`src/rtl/wb_regfile.sv`:
```
// wb_regfile -- writeback-stage register file for a 16-bit pipeline.
//
// The writeback mux (resultW) picks the value the MEM/WB stage retires. A
// write commits it on the rising edge. Register 0 always reads as zero, and
// writes to it are dropped and not counted. Both decode read ports are
// combinational and write-first: a write committing in the current cycle is
// forwarded to a matching read port. The debug port shows only stored
// contents, with no forwarding. wr_count counts committed writes and wraps
// silently.
//
// Ports
//   clk           rising-edge clock
//   reset         synchronous, active-high; clears every register and wr_count
//   regWrite_in   writeback enable
//   resultSrc_in  00 ALU, 01 memory read data, 10 PC+2, 11 reserved (zero)
//   pc_plus2_in   link/return address
//   rd_in         destination register index
//   aluRes_in     ALU result
//   readData_in   data-memory read data
//   ra1, ra2      decode read addresses
//   rd1, rd2      decode read data (forwarded, write-first)
//   resultW       selected writeback value, to the forwarding network
//   dbg_addr      debug read address
//   dbg_data      debug read data (stored value only)
//   wr_count      number of committed register writes
module wb_regfile #(
  parameter int DATA_W = 16,
  parameter int ADDR_W = 4
) (
  input  logic              clk,
  input  logic              reset,
  input  logic              regWrite_in,
  input  logic [1:0]        resultSrc_in,
  input  logic [DATA_W-1:0] pc_plus2_in,
  input  logic [ADDR_W-1:0] rd_in,
  input  logic [DATA_W-1:0] aluRes_in,
  input  logic [DATA_W-1:0] readData_in,
  input  logic [ADDR_W-1:0] ra1,
  input  logic [ADDR_W-1:0] ra2,
  output logic [DATA_W-1:0] rd1,
  output logic [DATA_W-1:0] rd2,
  output logic [DATA_W-1:0] resultW,
  input  logic [ADDR_W-1:0] dbg_addr,
  output logic [DATA_W-1:0] dbg_data,
  output logic [15:0]       wr_count
);

  localparam int DEPTH = 2 ** ADDR_W;

  logic [DATA_W-1:0] regs [DEPTH];
  logic              commit;

  // Register 0 is hard-wired to zero on every read port. Otherwise, a write
  // committing this cycle to the same index wins over the stored value.
  function automatic logic [DATA_W-1:0] read_port(
    input logic [ADDR_W-1:0] ra,
    input logic [DATA_W-1:0] stored,
    input logic              wr_en,
    input logic [ADDR_W-1:0] wr_addr,
    input logic [DATA_W-1:0] wr_data
  );
    if (ra == '0)
      return '0;
    else if (wr_en && (wr_addr == ra))
      return wr_data;
    else
      return stored;
  endfunction

  // Writeback mux. It stays purely combinational and ignores reset.
  always_comb begin
    resultW = '0;
    case (resultSrc_in)
      2'b00:   resultW = aluRes_in;
      2'b01:   resultW = readData_in;
      2'b10:   resultW = pc_plus2_in;
      default: resultW = '0;
    endcase
  end

  // Reset also gates commit. This drops the in-flight write and disables
  // forwarding while reset is held.
  assign commit = regWrite_in && (rd_in != '0) && !reset;

  always_comb begin
    rd1 = read_port(ra1, regs[ra1], commit, rd_in, resultW);
    rd2 = read_port(ra2, regs[ra2], commit, rd_in, resultW);
  end

  // The debug view never forwards, so data appears the cycle after commit.
  assign dbg_data = (dbg_addr == '0) ? '0 : regs[dbg_addr];

  // ---- commit edge ----
  always_ff @(posedge clk) begin
    if (reset) begin
      for (int i = 0; i < DEPTH; i++)
        regs[i] <= '0;
      wr_count <= '0;
    end else if (commit) begin
      regs[rd_in] <= resultW;
      wr_count    <= wr_count + 16'd1;
    end
  end

endmodule

```
`config.mk`:
```
export PLATFORM = asap7
export DESIGN_NAME = wb_regfile
export DESIGN_NICKNAME = d
export VERILOG_FILES = /design/src/rtl/wb_regfile.sv
export SDC_FILE = /design/constraint.sdc
export NUM_CORES = 1
export LEC_CHECK = 0
export ABC_AREA = 0
export BUFFER_PORTS_ARGS = -buffer_cell BUFx2_ASAP7_75t_R
export CAP_MARGIN = 20
export CELL_PAD_IN_SITES_DETAIL_PLACEMENT = 2
export CELL_PAD_IN_SITES_GLOBAL_PLACEMENT = 2
export CORE_MARGIN = 2
export CORE_UTILIZATION = 40
export CORNER = TC
export DETAILED_ROUTE_END_ITERATION = 6
export PLACE_DENSITY = 0.9
export SLEW_MARGIN = 20
export SYNTH_ARGS = -nofsm -noshare
export SYNTH_HDL_FRONTEND = slang
export SYNTH_SLANG_ARGS = --single-unit
```
`constraint.sdc`:
```
# times in ps, capacitances in fF
create_clock -name clk -period 300 [get_ports clk]
set_clock_uncertainty 15 [all_clocks]
set_input_delay 30 -clock clk [delete_from_list [all_inputs] [get_ports clk]]
set_output_delay 30 -clock clk [all_outputs]
set_load 2 [all_outputs]
```
==> results of run 1 <==
## report_power, final
group | switching [W] | leakage, nW | internal [W]
sequential | 0.0000170 | 56.2 | 0.00103
combinational | 0.000429 | 268 | 0.000341
clock | 0.000434 | 10.5 | 0.000451
## Yosys cell counts (26+ instances only)
| cell type | instances | area [sq um] |
|---|---|---|
| AO32x1 | 90 | 10.5 |
| OA21x2 | 179 | 18.3 |
| DFFHQNx1 | 256 | 74.6 |
| OAI21x1 | 170 | 19.8 |
| INVx1 | 198 | 8.66 |
| NOR2x1 | 37 | 3.24 |
| BUFx2 | 171 | 12.5 |
| AO21x1 | 80 | 7.00 |
| OA211x2 | 310 | 36.2 |
| AND2x2 | 52 | 4.55 |
| NAND2x1 | 341 | 29.8 |
| OR3x1 | 204 | 17.8 |
| BUFx3 | 45 | 3.94 |
| AO221x1 | 32 | 4.67 |
| AND3x1 | 26 | 2.27 |
## through the flow
| stage | instance area [sq um] | std cells | util [%] |
|---|---|---|---|
| after detailed placement | 305 | 2789 | 44.9 |
| after global routing | 324 | 2914 | 47.8 |
| after floorplan | 276 | 2351 | - |
| after CTS | 322 | 2893 | 47.4 |
| final | 324 | 2914 | 47.8 |
| after global placement | 305 | 2789 | 44.9 |
## final cells by class
type / instances / share of cell area (%)
clock buffer: 22 / 1.91
clock inverter: 7 / 0.405
inverter: 221 / 3.20
multi-input combinational: 1622 / 52.2
sequential: 256 / 23.0
tap: 241 / 2.17
timing repair buffer: 545 / 17.1
## state kept, by name, indices dropped and copies added, names as in the netlist
register / cells
regs: 240
wr_count: 16
## worst reg2reg max path: cells and delay by family, from the launching register on
family / cells / stage delay (ps)
DFF: 1 / 63
and+or+nand+nor: 4 / 168
AOI/OAI and AO/OA: 1 / 18
## layer usage
layer / track usage, % / wire length (um) / vias to the layer above
M1: - / - / 9053
M2: 32.2 / 3790 / 15600
M3: 35.5 / 6690 / 3390
M4: 9.09 / 2550 / 742
M5: 7.38 / 969 / 46
M6: 0.138 / 40 / 7
M7: 0.229 / 28 / -
## worst paths after layout
path	start	to	slack (ps)	cells past startpoint
max	regs[11][3]	rd2[3]	-94	6
min	readData_in[0]	regs[15][0]	3	4
max reg2reg	wr_count[4]	wr_count[15]	25	5
min reg2reg	regs[4][13]	regs[4][13]	49	2
## logic make-up (layout without fill, tap and decap cells)
group	Yosys count	in the layout	share of synthesized area, %
AO/OA/AOI/OAI	916	916	38.2
XOR/XNOR	17	17	0.995
buffers and inverters	473	795	11.6
AND/OR/NAND/NOR	689	689	22.1
flip-flops	256	256	27.1
## timing repair
action / in CTS / in global routing
endpoints found under the setup margin: 53 / 51
hold endpoints to repair: 44 / 14
pin swaps: 138 / 51
setup buffers: 60 / 17
gates resized for setup: 100 / 9
hold buffers: 15 / 3
==> summary.txt, run 1 <==
Floorplanning
  • Die Area: 915 sq um
  • # rows: 96
  • Die W: 30.2 um
  • I/O pins: 149
  • Initial Utilization: 40.6%
  • Core area: 679 sq um
  • Die height: 30.2 um

Final layout
  • Layout cell share with drive strength beyond 1: 45.8%
  • Area growth syn-to-layout: 17.6%
  • Commonest non-fill, non-tap cell in the layout: NAND2x1
  • Fill count: 4358
  • Highest-count cells in the layout ignoring fill and taps: NAND2x1, OA211x2, BUFx3
  • Ant diodes: 0
  • Multi-input logic area: 169 sq um
  • Reg area: 74.6 sq um
  • Final nets: 2732

Outcome
  • Failing checks: setup timing
  • Status: finished with violations

Timing
  • Period minus WS final: 394 ps
  • Setup TNS: -3711 ps
  • PnR worst setup slack: -93.7 ps
  • Max Fclk: 2540 MHz
  • Final Hold Violating Endpoints: 0
  • Slew Limit Headroom: 41.1%
  • Slew of the pin with the lowest slew margin: 189 ps
  • Final hold slack: 3.48 ps
  • Unrepaired setup endpoints after global routing: yes
  • Post-route clock period utilization: 131%
  • # setup viols final: 48
  • Max-slew violation count: 0

CTS
  • Clock Latency Late Sink: 89 ps
  • Number of buffers created by CTS: 17
  • Clk root buf: BUFx8
  • CTS Buffer Depth: 3
  • H-tree levels: 1
  • CTS tree: built
  • Clock sink count: 256
  • Clk slew on worst S/H paths: 19 ps

Global route
  • Largest net degree at the start of global routing: 169
  • All-Layer GR Usage: 17.3%
  • Vias in the first global route: 26000
  • GRT overflow: 0
  • Global-route wire length before repair: 19.0 mm

Power and ir drop
  • Leak: 334 nW
  • Pwr Total: 0.00271 W
  • Total power per unit cell area: 8340 mW/mm^2
  • Max IR drop VDD: 5110 uV

Placement
  • RePlAce Congestion: 0.658
  • IO Port Bufs: 148
  • Detailed placement HPWL: 8.95 mm
  • Pre-CTS WS: -41.1 ps

Setup path
  • Worst path buffer plus inverter count: 1
  • Kind of critical path: register to primary output
  • Top cell by count, worst path: OA211x2
  • Crit-path max FO: 3
  • Critical Path Start Type: register
  • Arrival @ worst endpoint: 349 ps
  • Crit path largest cell delay: 73 ps
  • Crit path capture type: primary output
  • Crit-path cells: NAND2x1 -> OA211x2 -> OA33x2 -> OA211x2 -> OA21x2 -> BUFx6f
  • Delay-heaviest family, CP: compound AO/OA/AOI/OAI gates
  • Worst path required time: 255 ps
  • Critical path's slowest cell: DFFHQNx1

Detailed routing
  • Vias per inst: 9.90
  • DRC viols: 0
  • Wirelength per Cell: 4.83 um
  • Final ANT Viol Nets: 0
  • First DRT Iteration DRCs: 902
  • Drt total wl: 14.1 mm
  • DR vias: 28800
  • DR pass1 iterations: 6

Yosys
  • Register area share after synthesis: 27.1%
  • Avg Cell Area, Syn: 0.117 sq um
  • Async set-reset flop share out of synthesis: 0%
  • Mapped Area: 276 sq um
  • Post-synthesis cell count: 2351
  • Syn. warnings: 1
  • Syn_nets: 2420
  • #FFs+latches synth: 256
  • Yosys cell types: 38
  • Synth Flop Type: DFFHQNx1

Hold path
  • Tightest Hold Check Type: input port to register

Flow run
  • Max_cap viols: 0
Power figures use the tool's default switching activity.
==> run 2: changes to the inputs <==
--- a/config.mk
+++ b/config.mk
@@ -11,10 +11,11 @@
 export CELL_PAD_IN_SITES_DETAIL_PLACEMENT = 2
 export CELL_PAD_IN_SITES_GLOBAL_PLACEMENT = 2
 export CORE_MARGIN = 2
-export CORE_UTILIZATION = 40
+export CORE_UTILIZATION = 30
 export CORNER = TC
 export DETAILED_ROUTE_END_ITERATION = 6
-export PLACE_DENSITY = 0.9
+export PLACE_DENSITY = 0.73
+export SKIP_LAST_GASP = 1
 export SLEW_MARGIN = 20
 export SYNTH_ARGS = -nofsm -noshare
 export SYNTH_HDL_FRONTEND = slang
==> summary.txt, run 2 (synthesis results as in run 1) <==
Detailed routing
  • Drt total wl: 12.5 mm (-11%)
  • First DRT Iteration DRCs: 737 (-18%)
  • Final ANT Viol Nets: 0 (unchanged)
  • DRC viols: 0 (unchanged)
  • DR vias: 27200 (-5.8%)
  • M3 routed WL: 6.05 mm (-9.6%)
  • DR pass1 iterations: 5 (-1)
  • Routed wl M4: 1.79 mm (-30%)
  • Wl on M2: 4.13 mm (+9.2%)
  • Wirelength per Cell: 4.20 um (-13%)
  • Vias per inst: 9.14 (-7.7%)

Placement
  • Cell Area, Placed: 307 sq um (+0.69%)
  • Detailed placement HPWL: 9.09 mm (+1.6%)
  • RePlAce Congestion: 0.640 (-2.7%)
  • Pre-CTS WS: -40.2 ps (+0.876 ps)
  • IO Port Bufs: 148 (unchanged)

CTS
  • Clock Latency Late Sink: 89 ps (about the same)
  • CTS tree: built
  • CTS Buffer Depth: 3 (unchanged)
  • Clk slew on worst S/H paths: 18 ps (about the same)
  • H-tree levels: 1 (unchanged)
  • Clk root buf: BUFx8
  • Number of buffers created by CTS: 18 (+1)
  • Clock sink count: 256 (unchanged)

Power and ir drop
  • Sw Ratio: 30.3% (-2.2 points)
  • Pwr Total: 0.00275 W (+1.8%)
  • Share of total power in the clock network: 34.6% (+1.9 points)
  • Total power per unit cell area: 8420 mW/mm^2 (+0.85%)
  • Max IR drop VDD: 3880 uV (-24%)
  • Flop pwr share: 38.2% (-0.7 points)
  • Leak: 339 nW (+1.5%)
  • Comb pwr share: 27.1% (-1.3 points)
  • Power Internal: 0.00192 W (+5.1%)
  • Sw power: 0.000835 W (-5.1%)

Final layout
  • Commonest non-fill, non-tap cell in the layout: NAND2x1
  • Final nets: 2751 (+0.70%)
  • Largest register FFs: 240 (unchanged)
  • Top Registers: regs x240, wr_count x16
  • Ant diodes: 0 (unchanged)
  • Most flop-heavy register: regs
  • Highest-count cells in the layout ignoring fill and taps: NAND2x1, OA211x2, BUFx3
  • Layout cell share with drive strength beyond 1: 45.8% (about the same)
  • Area growth syn-to-layout: 18.7%
  • Design area: 327 sq um (+0.95%)

Timing
  • Max-slew violation count: 0 (unchanged)
  • PnR worst setup slack: -93.0 ps (+0.748 ps)
  • # setup viols final: 48 (unchanged)
  • Final Hold Violating Endpoints: 0 (unchanged)
  • Unrepaired setup endpoints after global routing: yes
  • Period minus WS final: 393 ps (-0.748 ps)
  • Setup TNS: -3441 ps (+270 ps)
  • Slew Limit Headroom: 26.5% (-15 points)
  • Slew of the pin with the lowest slew margin: 235 ps (+46.6 ps)
  • Max Fclk: 2540 MHz (+0.19%)
  • Post-route clock period utilization: 131% (-0.25 points)

Floorplanning
  • # rows: 111 (+16%)
  • Initial Utilization: 30.4% (-10 points)
  • Die W: 34.3 um (+13%)
  • Die height: 34.3 um (+13%)
  • Core area: 906 sq um (+34%)
  • I/O pins: 149 (unchanged)
  • Die Area: 0.00118 sq mm (+29%)

Setup path
  • Worst R2R Start: wr_count[4]
  • Critical Path Start Type: register
  • Worst path required time: 255 ps (about the same)
  • Critical R2R Capture: wr_count[12]
  • Reg2reg path depth: 5 (unchanged)
  • Crit path capture type: primary output
  • Reg-to-reg setup timing slack: 22 ps (-3 ps)
  • Crit-path max FO: 4 (+1)
  • Kind of critical path: register to primary output
  • Arrival @ worst endpoint: 348 ps (about the same)
  • Worst setup path start: regs[11][3]
  • Crit path to: rd2[3]

Hold path
  • Tightest Hold Check Type: input port to register

Outcome
  • Status: finished with violations
  • Failing checks: setup timing

Flow run
  • Max_cap viols: 0 (unchanged)

Global route
  • All-Layer GR Usage: 12.1% (-5.2 points)
  • Vias in the first global route: 24000 (-7.9%)
  • Global-route wire length before repair: 16.9 mm (-11%)
  • Largest net degree at the start of global routing: 109 (-36%)
  • GRT overflow: 0 (unchanged)
[run 2: worst min-delay path by stage]
stage / depth (start not counted) / from / slack, ps / end
6_report: 5 / reset / 3 / regs[1][9]
5_1_grt: 5 / reset / 0.8 / regs[2][14]
4_1_cts: 4 / readData_in[6] / 3 / regs[15][6]
3_5_place_dp: 2 / regs[4][5] / 48 / regs[4][5]
3_3_place_gp: 2 / regs[8][1] / 48 / regs[8][1]
2_1_floorplan: 3 / readData_in[0] / 44 / regs[12][0]
[run 2: power groups by stage]
| stage | sequential [W] | combinational [W] | clock, W |
|---|---|---|---|
| finish | 0.00105 | 0.000748 | 0.000954 |
| detailed placement | 0.00109 | 0.000683 | 0 |
| floorplan | 0.00109 | 0.000466 | 0 |
| global route | 0.00105 | 0.000767 | 0.000982 |
| CTS | 0.00105 | 0.000728 | 0.000953 |
| global placement | 0.00109 | 0.000675 | 0 |
[run 2: routing by layer]
metal	global-route usage [%]	part of all wire, %	up-vias
M7	0	0	-
M6	0	0.056	0
M5	3.20	4.0	4
M4	5.06	14	296
M3	25.0	48	2303
M2	25.3	33	15500
M1	-	-	9092
[run 2: final cells by class]
class / instances / area [sq um]
multi-input cells: 1622 / 169
inverters: 221 / 10.3
clock inverters: 3 / 0.467
fillers: 5300 / 579
flip-flops and latches: 256 / 74.6
clock buffers: 29 / 7.68
repair buffers: 563 / 56.9
well taps: 278 / 8.11
[run 2: through the flow]
| step | hold slack (ps) | utilization [%] | instances |
|---|---|---|---|
| after global placement | 47.6 | 33.9 | 2841 |
| after detailed placement | 48.0 | 33.9 | 2841 |
| after floorplan | 43.6 | - | 2351 |
| after global routing | 0.779 | 36.1 | 2972 |
| after CTS | 2.99 | 35.7 | 2945 |
| final | 3.42 | 36.1 | 2972 |
[run 2: what timing repair did]
| item | CTS | global route |
|---|---|---|
| resized for setup | 83 | 14 |
| endpoints found under the setup margin | 51 | 54 |
| pin swaps | 159 | 45 |
| hold endpoints to repair | 67 | 15 |
| hold buffers | 25 | 2 |
| setup buffers | 47 | 23 |
[run 2: critical path, stage by stage, from the launching register on]
cell      delay (ps)
DFFHQNx1          73
NAND2x1           14
OA211x2           36
OA33x2            44
OA211x2           44
OA21x2            28
BUFx6f            18
==> run 3: changes to the inputs <==
==> constraint.sdc (replaced) <==
# times in ps, capacitances in fF
create_clock -name clk -period 430 [get_ports clk]
set_clock_uncertainty 15 [all_clocks]
set_input_delay 43 -clock clk [delete_from_list [all_inputs] [get_ports clk]]
set_output_delay 43 -clock clk [all_outputs]
set_load 2 [all_outputs]
==> summary.txt, run 3 (synthesis results as in run 1) <==
Final layout
  • Area growth syn-to-layout: 7.04%
  • Ant diodes: 0 (unchanged)
  • Top Registers: regs x240, wr_count x16
  • Final nets: 2475 (-10%)
  • Highest-count cells in the layout ignoring fill and taps: NAND2x1, OA211x2, DFFHQNx1
  • Design area: 295 sq um (-9.9%)
  • Commonest non-fill, non-tap cell in the layout: NAND2x1
  • Largest register FFs: 240 (unchanged)
  • Most flop-heavy register: regs
  • Finished Layout Cells: 2695 (-9.3%)
  • Fill count: 5156 (-2.7%)
  • Layout cell share with drive strength beyond 1: 38.8% (-6.9 points)

Floorplanning
  • Initial Utilization: 30.4% (unchanged)
  • # rows: 111 (unchanged)
  • Die W: 34.3 um (unchanged)
  • Core area: 906 sq um (unchanged)
  • I/O pins: 149 (unchanged)
  • Die height: 34.3 um (unchanged)
  • Die Area: 0.00118 sq mm (unchanged)

Detailed routing
  • DR pass1 iterations: 4 (-1)
  • M3 routed WL: 5.53 mm (-8.6%)
  • First DRT Iteration DRCs: 818 (+11%)
  • DR vias: 25800 (-4.9%)
  • Drt total wl: 12.0 mm (-3.7%)
  • Routed wl M4: 1.72 mm (-4.1%)
  • DRC viols: 0 (unchanged)
  • Final ANT Viol Nets: 0 (unchanged)
  • Wl on M2: 4.25 mm (+2.8%)
  • Vias per inst: 9.59 (+4.9%)
  • Wirelength per Cell: 4.46 um (+6.2%)

Setup path
  • Reg-to-reg setup timing slack: 146 ps (+124 ps)
  • Worst path required time: 372 ps (+117 ps)
  • Kind of critical path: input port to primary output
  • Critical R2R Capture: wr_count[13]
  • Worst R2R Start: wr_count[2]
  • Crit-path max FO: 93 (+89)
  • Arrival @ worst endpoint: 400 ps (+52 ps)
  • Crit-path cells: BUFx4 -> BUFx10 -> OA211x2 -> OR3x1 -> AO32x1 -> BUFx2
  • Critical Path Start Type: input port
  • Reg2reg path depth: 5 (unchanged)
  • Delay-heaviest family, CP: compound AO/OA/AOI/OAI gates
  • Critical path's slowest cell: OA211x2
  • Crit path largest cell delay: 107 ps (+34 ps)
  • Worst path buffer plus inverter count: 3 (+2)
  • Crit path capture type: primary output

Timing
  • Slew Limit Headroom: 3.70% (-23 points)
  • Max Fclk: 2190 MHz
  • Max-slew violation count: 0 (unchanged)
  • # setup viols final: 9 (-81%)
  • Slew of the pin with the lowest slew margin: 308 ps (+73.0 ps)
  • PnR worst setup slack: -27.6 ps (+65.4 ps)
  • Final Hold Violating Endpoints: 0 (unchanged)
  • Period minus WS final: 458 ps
  • Unrepaired setup endpoints after global routing: no
  • Post-route clock period utilization: 106%

Placement
  • Detailed placement HPWL: 8.19 mm (-9.9%)
  • Cell Area, Placed: 285 sq um (-7.2%)
  • IO Port Bufs: 148 (unchanged)
  • RePlAce Congestion: 0.613 (-4.2%)
  • DP Cell Count: 2641 (-7.0%)

Power and ir drop
  • Total power per unit cell area: 6150 mW/mm^2 (-27%)
  • Leak: 275 nW (-19%)
  • Max IR drop VDD: 2650 uV (-32%)

Global route
  • Grt M2 use: 26.2% (+0.91 points)
  • GRT M4 Usage: 4.28% (-0.77 points)
  • Most crowded layer after global routing: M2
  • Vias in the first global route: 22700 (-5.5%)
  • GRT overflow: 0 (unchanged)
  • GR Layer Usage M3: 23.0% (-2.0 points)
  • All-Layer GR Usage: 11.6% (-0.45 points)
  • Global-route wire length before repair: 16.2 mm (-4.2%)
  • Largest net degree at the start of global routing: 164 (+50%)

Flow run
  • Max_cap viols: 0 (unchanged)

CTS
  • CTS tree: built
  • Clock Latency Late Sink: 89 ps (about the same)
  • Number of buffers created by CTS: 17 (-1)
  • Total setup buffers inserted after CTS: 0 (-100%)
  • H-tree levels: 1 (unchanged)
  • Clock sink count: 256 (unchanged)
  • CTS Buffer Depth: 3 (unchanged)
  • Clk slew on worst S/H paths: 16 ps (-2 ps)
  • Clk root buf: BUFx8

Hold path
  • Hold depth: 4 (-1)
  • Tightest Hold Check Type: input port to register
  • Worst Hold Path EP: regs[11][13]
  • Hold Startpoint: aluRes_in[13]

Outcome
  • Failing checks: setup timing
  • Status: finished with violations
## run 3: how the worst max path moves through the flow
stage	startpoint	to	slack, ps	depth (start not counted)
after floorplan	ra1[2]	rd1[10]	133	7
after global placement	resultSrc_in[1]	rd2[14]	24	7
after detailed placement	resultSrc_in[1]	rd2[14]	17	7
after CTS	regs[5][9]	rd1[9]	15	6
after global routing	dbg_addr[1]	dbg_data[8]	1	6
final	dbg_addr[1]	dbg_data[8]	-28	6
## run 3: per-stage QoR
step	power, W	setup slack [ps]	hold WS [ps]	TNS (ps)	util, %
2_1_floorplan	0.00108	133	46.3	0	-
3_3_place_gp	0.00119	24.0	47.8	0	31.4
3_5_place_dp	0.00120	16.9	48.4	0	31.4
4_1_cts	0.00181	14.7	1.42	0	32.4
5_1_grt	0.00185	1.16	3.23	0	32.5
6_report	0.00182	-27.6	6.29	-141	32.5
## run 3: cell type report
type                       count  area, sq um  area share, %
tap                          278         8.11           2.75
multi-input combinational   1622          169           57.3
clock inverter                 3        0.539          0.183
sequential                   256         74.6           25.3
clock buffer                  27         6.95           2.36
inverter                     221         10.1           3.42
timing repair buffer         288         25.6           8.68
## run 3: repair_timing
item,in CTS,in global routing
hold buffers,21,1
resized for setup,0,1
hold endpoints to repair,31,1
endpoints found under the setup margin,0,6
## run 3: power by group
part | internal (W) | total (W) | switching (W)
Combinational | 0.000187 | 0.000452 | 0.000265
Sequential | 0.000723 | 0.000736 | 0.0000126
Clock | 0.000343 | 0.000628 | 0.000285
Total | 0.00125 | 0.00182 | 0.000563
## run 3: metal layers
metal / up-vias / part of all wire, %
M6: 0 / 0.033
M2: 14900 / 35
M4: 260 / 14
M5: 10 / 4.3
M3: 2158 / 46
M7: - / 0
M1: 8540 / -
## run 3: worst register-to-register path, stage by stage (launching register included)
cell and delay, ps:
DFFHQNx1 69, OR4x1 44, OR3x1 41, OR5x1 52
XNOR2x2 33, AND2x2 19
